## config.mk

```make
export PLATFORM = ihp-sg13g2
export DESIGN_NAME = hazard_detection_unit
export DESIGN_NICKNAME = d
export VERILOG_FILES = /design/src/rtl/hazard_pkg.sv /design/src/rtl/hazard_sat_counter.sv /design/src/rtl/hazard_detection_unit.sv
export SDC_FILE = /design/constraint.sdc
export NUM_CORES = 1
export LEC_CHECK = 0
export BUFFER_PORTS_ARGS = -buffer_cell sg13g2_buf_4
export CAP_MARGIN = 10
export CORE_AREA = 20 20 102 145
export CTS_CLUSTER_SIZE = 5
export DETAILED_ROUTE_END_ITERATION = 16
export DIE_AREA = 0 0 122 165
export HOLD_SLACK_MARGIN = 0.12
export PLACE_DENSITY = 0.8
export REMOVE_ABC_BUFFERS = 1
export SLEW_MARGIN = 20
export SYNTH_ARGS = -nofsm -noshare
export SYNTH_HDL_FRONTEND = slang
export SYNTH_SLANG_ARGS = --single-unit
export TNS_END_PERCENT = 1
```

## constraint.sdc

```tcl
create_clock -name Clk -period 1.4 [get_ports Clk]
set_input_delay 0.28 -clock Clk [delete_from_list [all_inputs] [get_ports Clk]]
set_output_delay 0.28 -clock Clk [all_outputs]
set_load 0.02 [all_outputs]
```

## src/rtl/hazard_pkg.sv

```systemverilog
// Shared types and defaults for the pipeline hazard detection unit.
package hazard_pkg;
    typedef enum logic {
        RUN  = 1'b0,
        WAIT = 1'b1
    } hazard_state_e;

    localparam int ZERO_REG    = 0;
    localparam int DEF_REG_W   = 5;
    localparam int DEF_CNT_W   = 16;
    localparam int DEF_TIMEOUT = 64;
endpackage

```

## src/rtl/hazard_sat_counter.sv

```systemverilog
// Event counter that sticks at all-ones instead of wrapping.
module hazard_sat_counter #(
    parameter int width = 16
) (
    input  logic             clk,
    input  logic             rst_n,
    input  logic             inc,
    output logic [width-1:0] count
);
    // Count one per enabled cycle until saturated.
    always_ff @(posedge clk or negedge rst_n) begin
        if (!rst_n) begin
            count <= {width{1'b0}};
        end else if (inc && (count != {width{1'b1}})) begin
            count <= count + width'(1);
        end else begin
            count <= count;
        end
    end
endmodule

```

## src/rtl/hazard_detection_unit.sv

```systemverilog
// Pipeline stall/freeze/flush control with saturating event counters and
// a sticky memory-timeout flag.
module hazard_detection_unit
    import hazard_pkg::*;
#(
    parameter int REG_W   = DEF_REG_W,
    parameter int CNT_W   = DEF_CNT_W,
    parameter int TIMEOUT = DEF_TIMEOUT
) (
    input  logic             Clk,
    input  logic             Reset_n,
    input  logic             IDEX_MemRead,
    input  logic             EXMEM_MemReq,
    input  logic             Mem_Ready,
    input  logic             EXMEM_BranchTaken,
    input  logic             IFID_UsesRm,
    input  logic             IFID_UsesRn,
    input  logic [REG_W-1:0] IDEX_WriteRegister,
    input  logic [REG_W-1:0] IFID_rm,
    input  logic [REG_W-1:0] IFID_rn,
    output logic             PCWrite,
    output logic             IFID_Write,
    output logic             IDEX_Write,
    output logic             EXMEM_Write,
    output logic             IDEX_Bubble,
    output logic             MEMWB_Bubble,
    output logic             IFID_Flush,
    output logic             IDEX_Flush,
    output logic             EXMEM_Flush,
    output logic [CNT_W-1:0] StallCount,
    output logic [CNT_W-1:0] FreezeCount,
    output logic [CNT_W-1:0] FlushCount,
    output logic             MemTimeout
);
    localparam int WAIT_W = $clog2(TIMEOUT + 1);

    hazard_state_e     state_r;
    hazard_state_e     state_s;
    logic [WAIT_W-1:0] wait_cnt_r;
    logic [WAIT_W-1:0] wait_cnt_s;
    logic              timeout_r;
    logic              timeout_s;
    logic              freeze_s;
    logic              flush_s;
    logic              load_use_s;
    logic              rm_hit_s;
    logic              rn_hit_s;

    // Event decode; priority is freeze, then branch flush, then load-use.
    always_comb begin
        freeze_s   = EXMEM_MemReq & ~Mem_Ready;
        flush_s    = EXMEM_BranchTaken & ~freeze_s;
        rm_hit_s   = IFID_UsesRm & (IFID_rm == IDEX_WriteRegister);
        rn_hit_s   = IFID_UsesRn & (IFID_rn == IDEX_WriteRegister);
        load_use_s = ~freeze_s & ~flush_s & IDEX_MemRead
                   & (IDEX_WriteRegister != REG_W'(ZERO_REG))
                   & (rm_hit_s | rn_hit_s);
    end

    // Mealy pipeline controls; all enables drop while in reset.
    always_comb begin
        PCWrite      = 1'b1;
        IFID_Write   = 1'b1;
        IDEX_Write   = 1'b1;
        EXMEM_Write  = 1'b1;
        IDEX_Bubble  = 1'b0;
        MEMWB_Bubble = 1'b0;
        IFID_Flush   = 1'b0;
        IDEX_Flush   = 1'b0;
        EXMEM_Flush  = 1'b0;
        if (!Reset_n) begin
            PCWrite     = 1'b0;
            IFID_Write  = 1'b0;
            IDEX_Write  = 1'b0;
            EXMEM_Write = 1'b0;
        end else if (freeze_s) begin
            PCWrite      = 1'b0;
            IFID_Write   = 1'b0;
            IDEX_Write   = 1'b0;
            EXMEM_Write  = 1'b0;
            MEMWB_Bubble = 1'b1;
        end else if (flush_s) begin
            IFID_Flush  = 1'b1;
            IDEX_Flush  = 1'b1;
            EXMEM_Flush = 1'b1;
        end else if (load_use_s) begin
            PCWrite     = 1'b0;
            IFID_Write  = 1'b0;
            IDEX_Bubble = 1'b1;
        end else begin
            PCWrite = 1'b1;
        end
    end

    // Next state and wait-run length; the first frozen cycle counts as one.
    always_comb begin
        state_s    = RUN;
        wait_cnt_s = {WAIT_W{1'b0}};
        if (freeze_s) begin
            state_s = WAIT;
            if (state_r != WAIT) begin
                wait_cnt_s = WAIT_W'(1);
            end else if (wait_cnt_r == WAIT_W'(TIMEOUT)) begin
                wait_cnt_s = wait_cnt_r;
            end else begin
                wait_cnt_s = wait_cnt_r + WAIT_W'(1);
            end
        end else begin
            state_s    = RUN;
            wait_cnt_s = {WAIT_W{1'b0}};
        end
        timeout_s = timeout_r | (freeze_s & (wait_cnt_s == WAIT_W'(TIMEOUT)));
    end

    // State, wait counter and sticky timeout registers.
    always_ff @(posedge Clk or negedge Reset_n) begin
        if (!Reset_n) begin
            state_r    <= RUN;
            wait_cnt_r <= {WAIT_W{1'b0}};
            timeout_r  <= 1'b0;
        end else begin
            state_r    <= state_s;
            wait_cnt_r <= wait_cnt_s;
            timeout_r  <= timeout_s;
        end
    end

    assign MemTimeout = timeout_r;

    hazard_sat_counter #(.width(CNT_W)) u_stall_cnt (
        .clk(Clk), .rst_n(Reset_n), .inc(load_use_s), .count(StallCount)
    );
    hazard_sat_counter #(.width(CNT_W)) u_freeze_cnt (
        .clk(Clk), .rst_n(Reset_n), .inc(freeze_s), .count(FreezeCount)
    );
    hazard_sat_counter #(.width(CNT_W)) u_flush_cnt (
        .clk(Clk), .rst_n(Reset_n), .inc(flush_s), .count(FlushCount)
    );
endmodule

```

==> impl_metrics.json, run 1 <==
{
  "grt_pass1_vias": 2388,
  "drive_gt1_share_pct": 27.83,
  "crit_arrival_ps": 1070,
  "worst-path-buf-inv": 2,
  "via_per_inst": 5.714,
  "worstReg2RegStart": "u_stall_cnt.count[2]",
  "power_mw": 4.457,
  "hold_viol_final": 0,
  "irDropWorstVdd_uv": 9941,
  "io_pins": 81,
  "drt_iter0_markers": 122,
  "min_period_over_period_pct": 96.39,
  "cts-buffers-inserted": 17,
  "path_common_cell": "buf_4",
  "avgSynthCellArea_um2": 18.34,
  "worst_slack_ps": 50.52,
  "max_freq_mhz": 741.0,
  "via_count": 2320,
  "post-route-util_pct": 70.18,
  "overflow": 0,
  "ys.flop_type": "dfrbpq_1",
  "outcome": "complete, but fails checks",
  "violations": "max-fanout violations",
  "multi_input_area_um2": 2237,
  "htreeDepth": 4,
  "crit_chain": "buf_4, xor2_1, nor4_1, a22oi_1, nor2_2, and2_1, buf_4",
  "drt_wl_total_um": 10080,
  "tritoncts": "built",
  "io_buffers": 80,
  "crit_fanout": 3,
  "power_per_cell_area_nw_per_um2": 643.4,
  "clockBufferDepth": 2,
  "firstDrtPassIters": 4,
  "ys_warn_count": 1,
  "num-nets-final": 424,
  "synth_seq_cells": 57,
  "rsz0062_at_grt": "no",
  "die_h_um": 165,
  "fillCellCount": 464,
  "synthCells": 281,
  "leakage_nw": 235.1,
  "synth_seq_area_share_pct": 54.19,
  "rrSetupSlack_ps": 90,
  "areaGrowthSynthToFinish_pct": 34.44,
  "core_area_um2": 9870,
  "finClkSkew_ps": 3.564,
  "critPathCapture": "IDEX_Bubble",
  "setup_viol": 0,
  "rr_endpoint": "u_stall_cnt.count[8]",
  "crit_type": "input port to primary output",
  "cp-start-kind": "input port",
  "initial_utilization_pct": 52.21,
  "cts_hold_buf": 0,
  "post-route-drc-count": 0,
  "gp_congestion": 0.5200,
  "regArea_um2": 2792,
  "cp_data_required_time_ps": 1120,
  "worstRegToRegCells": 5,
  "setup_tns_ps": 0,
  "pre_cts_ws_ps": 2.461,
  "grt_max_degree": 17,
  "slowest_stage": "nor4_1",
  "antenna_left": 0,
  "die-area_um2": 20130,
  "crit_family": "simple AND/OR/NAND/NOR gates",
  "root_buffer": "buf_4",
  "tap_cells": 0,
  "dp_hpwl_um": 8251,
  "clkSinkCount": 57,
  "min_period_ps": 1349,
  "relSlewSlack_pct": 89.68,
  "clk_latency_ps": 330,
  "holdCritPathClass": "input port to asynchronous set/reset pin",
  "worstMarginPinSlew_ps": 258.7,
  "grt_pass1_wl_um": 15980,
  "critical_path.max_stage_delay_ps": 170,
  "worst-path-stages": 7,
  "drv_fanout": 1,
  "rows": 32,
  "wire_per_inst_um": 24.83,
  "track_usage_pct": 7.452,
  "maxSlewViolCount": 0,
  "synth.distinct_cells": 31,
  "netlist_area_um2": 5153,
  "clk_pin_slew_ps": 30,
  "startpoint": "IDEX_WriteRegister[4]",
  "diodes": 0,
  "antenna_found_initial": 0,
  "die_width_um": 122,
  "worstSetupEndpointType": "primary output",
  "cap_violations": 0
}
worst reg2reg max path: cells and delay by family, from the launching register on:
kind,cells,stage delay (ps)
XOR/XNOR,1,150
flip-flops,1,220
AND/OR/NAND/NOR,4,810
how the worst min path moves through the flow:
stage / to / slack, ps / depth (start not counted)
6_report: u_stall_cnt.count[1] / 160 / 1
5_1_grt: u_stall_cnt.count[1] / 140 / 1
4_1_cts: u_stall_cnt.count[1] / 160 / 1
3_5_place_dp: wait_cnt_r[0] / 270 / 1
3_3_place_gp: wait_cnt_r[0] / 260 / 1
2_1_floorplan: wait_cnt_r[0] / 250 / 1
registers in the layout, indices dropped and copies added (netlist names):
| register | cells |
|---|---|
| u_stall_cnt.count | 16 |
| wait_cnt_r | 7 |
| state_r | 1 |
| u_flush_cnt.count | 16 |
| u_freeze_cnt.count | 16 |
| MemTimeout | 1 |
area by class of cell:
class                           count  share of cell area (%)
Clock buffer                       17                   5.657
Inverter                           13                   1.100
Multi-Input combinational cell    203                   32.29
Sequential cell                    57                   40.31
Clock inverter                      7                  0.5500
Timing Repair Buffer              109                   20.09
synth_stat cells (all sizes together), types with 10 or more instances:
library cell,number,area [um^2]
nor3,19,194.1
inv,13,76.20
nand3,12,108.9
nor2,20,145.2
xor2,28,406.4
nor4,10,108.9
nand4,15,163.3
and2,14,127.0
a21oi,14,132.5
xnor2,17,246.8
dfrbpq,57,2792
nand2,19,141.5
layout by cell type, fill, tap and decap left out, types with 2 or more instances in the layout:
cell and n:
buf_4 83, dfrbpq_1 57, xor2_1 28, buf_1 24
nor2_1 19, inv_1 19, nand2_1 18, xnor2_1 17
nor3_1 16, buf_8 16, nand4_1 15, and2_1 14
a21oi_1 13, nand3_1 12, nor4_1 9, nand2b_1 6
and4_1 5, mux2_1 5, a21o_1 4, nor2b_1 3
and3_1 3, nor3_2 3, buf_2 3, o21ai_1 2
and4_2 2
timing repair:
action	4_1_cts	5_1_grt
setup endpoints to repair	0	4
gates resized for setup	0	3
setup buffers	0	0
through the flow:
step	std cells	area (um^2)	hold slack [ps]
floorplan	273	5089	248.9
global placement	382	6481	256.8
detailed placement	382	6481	269.9
CTS	406	6911	155.6
global route	406	6927	141.9
finish	406	6927	158.1
layer usage:
metal   part of all wire, %  track usage (%)  wire, um  up-vias
Metal1                    -                -         -     1271
Metal2                   61            21.51      6185     1011
Metal3                   36            9.538      3659       38
Metal4                  2.3           0.1656       235        0
Metal5                    0                0         0        -
cell families after synthesis:
kind of cell | after synthesis | synth area share (%)
AND/OR/NAND/NOR | 131 | 24.26
flip-flops | 57 | 54.19
XOR/XNOR | 45 | 12.68
AO/OA/AOI/OAI | 22 | 4.401
buffers and inverters | 21 | 2.711
multiplexers | 5 | 1.761
where the power goes:
part	internal (mW)	switching [mW]
logic	0.301	0.274
clock network	0.873	0.462
registers	2.42	0.127
Note: power is estimated with default switching activity, not from simulation.
==> run 2: changes to the inputs <==
--- a/config.mk
+++ b/config.mk
@@ -7,12 +7,12 @@
 export LEC_CHECK = 0
 export BUFFER_PORTS_ARGS = -buffer_cell sg13g2_buf_4
 export CAP_MARGIN = 10
-export CORE_AREA = 20 20 102 145
+export CORE_AREA = 20 20 106 151
 export CTS_CLUSTER_SIZE = 5
 export DETAILED_ROUTE_END_ITERATION = 16
-export DIE_AREA = 0 0 122 165
+export DIE_AREA = 0 0 126 171
 export HOLD_SLACK_MARGIN = 0.12
-export PLACE_DENSITY = 0.8
+export PLACE_DENSITY = 0.76
 export REMOVE_ABC_BUFFERS = 1
 export SLEW_MARGIN = 20
 export SYNTH_ARGS = -nofsm -noshare
==> constraint.sdc (replaced) <==
create_clock -name Clk -period 1.2 [get_ports Clk]
set_input_delay 0.24 -clock Clk [delete_from_list [all_inputs] [get_ports Clk]]
set_output_delay 0.24 -clock Clk [all_outputs]
set_load 0.02 [all_outputs]
==> run 2 against run 1 <==
  * The run ends with max-fanout violations, negative setup slack unresolved
  * Hold slack better by 55 ps
  * Largest cell class unchanged
  * Clock skew about the same
  * Power rose by 19%
  * Cell count rose by 10%
  * Die area up 7.0%
  * Setup slack worse by 100 ps
  * Sequential power grew 14%
  * Via count is 8.4% higher
  * Sequential share of layout area fell by 2.4 points
  * Global-route usage shrank 0.17 points
  * Routed wire length up 7.5%
==> impl_metrics.json, run 2 (synthesis results as in run 1) <==
{
  "outcome": "complete, but fails checks",
  "violations": "max-fanout violations, negative setup slack",
  "hold_viol_final": 0,
  "firstDrtPassIters": 4,
  "antenna_found_initial": 0,
  "slowest_stage": "and4_2",
  "worst_slack_ps": -52.56,
  "grt_pass1_vias": 2539,
  "drt_iter0_markers": 123,
  "via_per_inst": 5.626,
  "overflow": 0,
  "drive_gt1_share_pct": 29.31,
  "rsz0062_at_grt": "yes",
  "min_period_over_period_pct": 104.4,
  "regArea_um2": 2792,
  "crit_family": "simple AND/OR/NAND/NOR gates",
  "die_h_um": 171,
  "reg_top3": "u_flush_cnt.count: 16 flops, u_freeze_cnt.count: 16 flops, u_stall_cnt.count: 16 flops",
  "mostFrequentLayoutCells": "80 x buf_4, 60 x buf_1, 57 x dfrbpq_1, 28 x xor2_1",
  "rows": 33,
  "grt_max_degree": 17,
  "initial_utilization_pct": 48.35,
  "areaGrowthSynthToFinish_pct": 42.96,
  "cp-start-kind": "register",
  "dp_hpwl_um": 8553,
  "setup_viol": 4,
  "worst-path-buf-inv": 1,
  "min_period_ps": 1253,
  "root_buffer": "buf_4",
  "grt_pass1_wl_um": 17070,
  "htreeDepth": 4,
  "crit_chain": "and4_1, and4_2, nand2_2, buf_1, nor4_2, xor2_1",
  "critical_path.max_stage_delay_ps": 240,
  "rrSetupSlack_ps": -50,
  "finClkSkew_ps": 3.904,
  "io_pins": 81,
  "holdCritPathClass": "input port to register",
  "leakage_nw": 260.1,
  "worstSetupEndpointType": "register",
  "clkSinkCount": 57,
  "max_freq_mhz": 798.4,
  "fillCellCount": 510,
  "relSlewSlack_pct": 91.26,
  "cp_data_required_time_ps": 1390,
  "holdWs_ps": 213.4,
  "drt_wl_total_um": 10830,
  "crit_fanout": 6,
  "cap_violations": 0,
  "maxSlewViolCount": 0,
  "tritoncts": "built",
  "clockBufferDepth": 2,
  "via_count": 2515,
  "setup_tns_ps": -88.75,
  "clk_pin_slew_ps": 30,
  "irDropWorstVdd_uv": 10410,
  "cts_hold_buf": 0,
  "track_usage_pct": 7.282,
  "crit_arrival_ps": 1450,
  "placedInstanceArea_um2": 6751,
  "gp_congestion": 0.5419,
  "tap_cells": 0,
  "clk_latency_ps": 330,
  "final_common_cell": "buf_4",
  "worstMarginPinSlew_ps": 219.2,
  "power_per_cell_area_nw_per_um2": 718.8,
  "crit_type": "register to register",
  "multi_input_area_um2": 2342,
  "cts-buffers-inserted": 17,
  "antenna_left": 0,
  "die_width_um": 126,
  "finalInstanceArea_um2": 7366,
  "post-route-util_pct": 69.12,
  "diodes": 0,
  "die-area_um2": 21550,
  "post-route-drc-count": 0,
  "num-nets-final": 465,
  "io_buffers": 80,
  "core_area_um2": 10660,
  "drv_fanout": 1,
  "wire_per_inst_um": 24.23
}
-- run 2: report_power, final --
part | total [mW] | switching (mW) | internal, mW
sequential | 2.90 | 0.0770 | 2.82
combinational | 0.812 | 0.415 | 0.397
clock | 1.58 | 0.566 | 1.02
total | 5.30 | 1.06 | 4.24
-- run 2: tightest hold or removal path: cells and delay by family --
family | cells | cell delay, ps
simple gates | 1 | 70
buf+inv | 3 | 180
-- run 2: cell type report --
class,count,share of cell area (%)
flip-flops and latches,57,37.91
multi-input cells,203,31.80
repair buffers,150,23.42
clock buffers,17,5.320
inverters,13,1.034
clock inverters,7,0.5172
-- run 2: stage by stage --
stage	instances	setup slack, ps	power, mW
floorplan	273	-216.8	3.250
global placement	419	-95.50	3.713
detailed placement	419	-166.2	3.735
CTS	445	-22.00	5.338
global route	447	-107.2	5.490
finish	447	-52.56	5.295
-- run 2: repair_timing --
| item | CTS | global route |
|---|---|---|
| pin swaps | 5 | 11 |
| endpoints found under the hold margin | 0 | 0 |
| gates resized for setup | 9 | 14 |
| setup endpoints to repair | 6 | 28 |
| setup buffers | 2 | 2 |
-- run 2: worst paths after layout --
path | startpoint | end | depth (start not counted)
setup / recovery | u_stall_cnt.count[2] | u_stall_cnt.count[8] | 6
hold / removal | EXMEM_MemReq | state_r | 4
min in group asynchronous | Reset_n | u_freeze_cnt.count[4] | 2
hold reg to reg | state_r | wait_cnt_r[0] | 1
max in group asynchronous | Reset_n | u_stall_cnt.count[11] | 3
setup reg to reg | u_stall_cnt.count[2] | u_stall_cnt.count[8] | 6
-- run 2: routing by layer --
layer / share of wire (%) / routed length, um / track usage [%]
Metal5: 0 / 0 / 0
Metal4: 3.3 / 357 / 0.1985
Metal3: 36 / 3892 / 9.441
Metal2: 61 / 6583 / 21.04
==> run 3: changes to the inputs <==
--- a/config.mk
+++ b/config.mk
@@ -7,12 +7,12 @@
 export LEC_CHECK = 0
 export BUFFER_PORTS_ARGS = -buffer_cell sg13g2_buf_4
 export CAP_MARGIN = 10
-export CORE_AREA = 20 20 106 151
+export CORE_AREA = 20 20 99 141
 export CTS_CLUSTER_SIZE = 5
 export DETAILED_ROUTE_END_ITERATION = 16
-export DIE_AREA = 0 0 126 171
+export DIE_AREA = 0 0 119 161
 export HOLD_SLACK_MARGIN = 0.12
-export PLACE_DENSITY = 0.76
+export PLACE_DENSITY = 0.85
 export REMOVE_ABC_BUFFERS = 1
 export SLEW_MARGIN = 20
 export SYNTH_ARGS = -nofsm -noshare
==> constraint.sdc (replaced) <==
create_clock -name Clk -period 1.6 [get_ports Clk]
set_input_delay 0.32 -clock Clk [delete_from_list [all_inputs] [get_ports Clk]]
set_output_delay 0.32 -clock Clk [all_outputs]
set_load 0.02 [all_outputs]
==> run 3 against run 2 <==
  * The flow finishes with violations (max-fanout violations)
  * Routed wire length shrank 4.3%
  * Clock skew is essentially flat
  * Via count shrank 5.1%
  * First-iteration DRC count grew 14%
  * Cell area shrank 7.6%
  * Power shrank 27%
  * Setup slack gained 200 ps
  * Clock power shrank 26%
==> impl_metrics.json, run 3 (synthesis results as in run 1) <==
{
  "hold_viol_final": 0,
  "critical_path.max_stage_delay_ps": 180,
  "via_count": 2387,
  "min_period_over_period_pct": 90.65,
  "worst-path-buf-inv": 2,
  "io_buffers": 80,
  "outcome": "complete, but fails checks",
  "drv_fanout": 1,
  "firstDrtPassIters": 4,
  "tap_cells": 0,
  "crit_chain": "buf_4, xor2_1, nor4_1, a22oi_1, nor2_1, and2_1, buf_4",
  "cts_resized": 0,
  "crit_type": "input port to primary output",
  "antenna_left": 0,
  "clockBufferDepth": 2,
  "die_h_um": 161,
  "gp_congestion": 0.5101,
  "power_per_cell_area_nw_per_um2": 571.2,
  "cap_violations": 0,
  "drt_wl_total_um": 10370,
  "clkSinkCount": 57,
  "cts_setup_buffers": 0,
  "cts_hold_buf": 0,
  "post-route-util_pct": 73.78,
  "maxSlewViolCount": 0,
  "tritoncts": "built",
  "die-area_um2": 19160,
  "setup_tns_ps": 0,
  "track_usage_pct": 7.837,
  "irDropWorstVdd_uv": 5123,
  "crit_arrival_ps": 1130,
  "antenna_found_initial": 0,
  "max_freq_mhz": 689.5,
  "die_width_um": 119,
  "violations": "max-fanout violations",
  "via_per_inst": 6.058,
  "reg_top3": "u_flush_cnt.count: 16 flops, u_freeze_cnt.count: 16 flops, u_stall_cnt.count: 16 flops",
  "diodes": 0,
  "slowest_stage": "nor4_1",
  "grt_pass1_wl_um": 16100,
  "cts-buffers-inserted": 17,
  "path_common_cell": "buf_4",
  "grt_pass1_vias": 2366,
  "cp-start-kind": "input port",
  "crit_family": "simple AND/OR/NAND/NOR gates",
  "clk_latency_ps": 330,
  "min_period_ps": 1450,
  "dp_hpwl_um": 8270,
  "core_area_um2": 9224,
  "holdCritPathClass": "input port to register",
  "overflow": 0,
  "worstSetupEndpointType": "primary output",
  "worstMarginPinSlew_ps": 315.6,
  "crit_fanout": 3,
  "htreeDepth": 4,
  "areaGrowthSynthToFinish_pct": 32.08,
  "finClkSkew_ps": 4.168,
  "wire_per_inst_um": 26.32,
  "post-route-drc-count": 0,
  "fillCellCount": 399,
  "io_pins": 81,
  "drive_gt1_share_pct": 26.90,
  "relSlewSlack_pct": 87.41,
  "rsz0062_at_grt": "no",
  "initial_utilization_pct": 55.86,
  "drt_iter0_markers": 140,
  "final_common_cell": "buf_4",
  "leakage_nw": 203.8,
  "grt_max_degree": 17,
  "mostFrequentLayoutCells": "81 x buf_4, 57 x dfrbpq_1, 28 x xor2_1, 20 x nor2_1, 19 x inv_1",
  "cp_data_required_time_ps": 1280,
  "setup_viol": 0,
  "root_buffer": "buf_4",
  "rows": 31,
  "num-nets-final": 412,
  "clk_pin_slew_ps": 30
}
run 3: report_power, final:
group          internal, mW  switching (mW)
sequential             2.12           0.106
clock                 0.764           0.407
combinational         0.258           0.235
run 3: worst paths after layout:
| check | from | endpoint | slack (ps) | cells after the start |
|---|---|---|---|---|
| min in group asynchronous | Reset_n | u_stall_cnt.count[0] | 210 | 1 |
| hold / removal | EXMEM_BranchTaken | u_flush_cnt.count[0] | 200 | 3 |
| setup / recovery | IDEX_WriteRegister[4] | IDEX_Bubble | 150 | 7 |
| max in group asynchronous | Reset_n | u_flush_cnt.count[15] | 770 | 4 |
| setup reg to reg | u_stall_cnt.count[9] | u_stall_cnt.count[3] | 180 | 6 |
| hold reg to reg | state_r | wait_cnt_r[0] | 280 | 1 |
run 3: metrics by stage:
step / hold WS [ps] / power (mW) / std cells / area, um^2 / setup slack, ps
after floorplan: 248.9 / 2.437 / 273 / 5089 / 23.19
final: 203.9 / 3.887 / 394 / 6806 / 149.6
after global routing: 191.3 / 4.023 / 394 / 6806 / 48.76
after detailed placement: 268.7 / 2.742 / 370 / 6376 / 64.24
after CTS: 194.1 / 3.918 / 394 / 6806 / 146.4
after global placement: 259.2 / 2.727 / 370 / 6376 / 105.8
run 3: layer usage:
| metal | track usage (%) | up-vias | routed length, um |
|---|---|---|---|
| Metal1 | - | 1240 | - |
| Metal2 | 24.19 | 1083 | 6591 |
| Metal3 | 8.778 | 64 | 3415 |
| Metal4 | 0.4218 | 0 | 365 |
| Metal5 | 0 | - | 0 |
run 3: final cells by class:
cell class | count | area, um^2 | share of cell area (%)
Clock inverter | 7 | 38.10 | 0.5599
Sequential cell | 57 | 2792 | 41.03
Timing Repair Buffer | 97 | 1286 | 18.90
Multi-Input combinational cell | 203 | 2221 | 32.63
Clock buffer | 17 | 391.9 | 5.758
Inverter | 13 | 76.20 | 1.120
run 3: worst reg2reg max path: cells and delay by family (launching register included):
| family | cells | stage delay (ps) |
|---|---|---|
| xor+xnor | 1 | 100 |
| buf+inv | 1 | 210 |
| flops | 1 | 220 |
| simple gates | 4 | 760 |
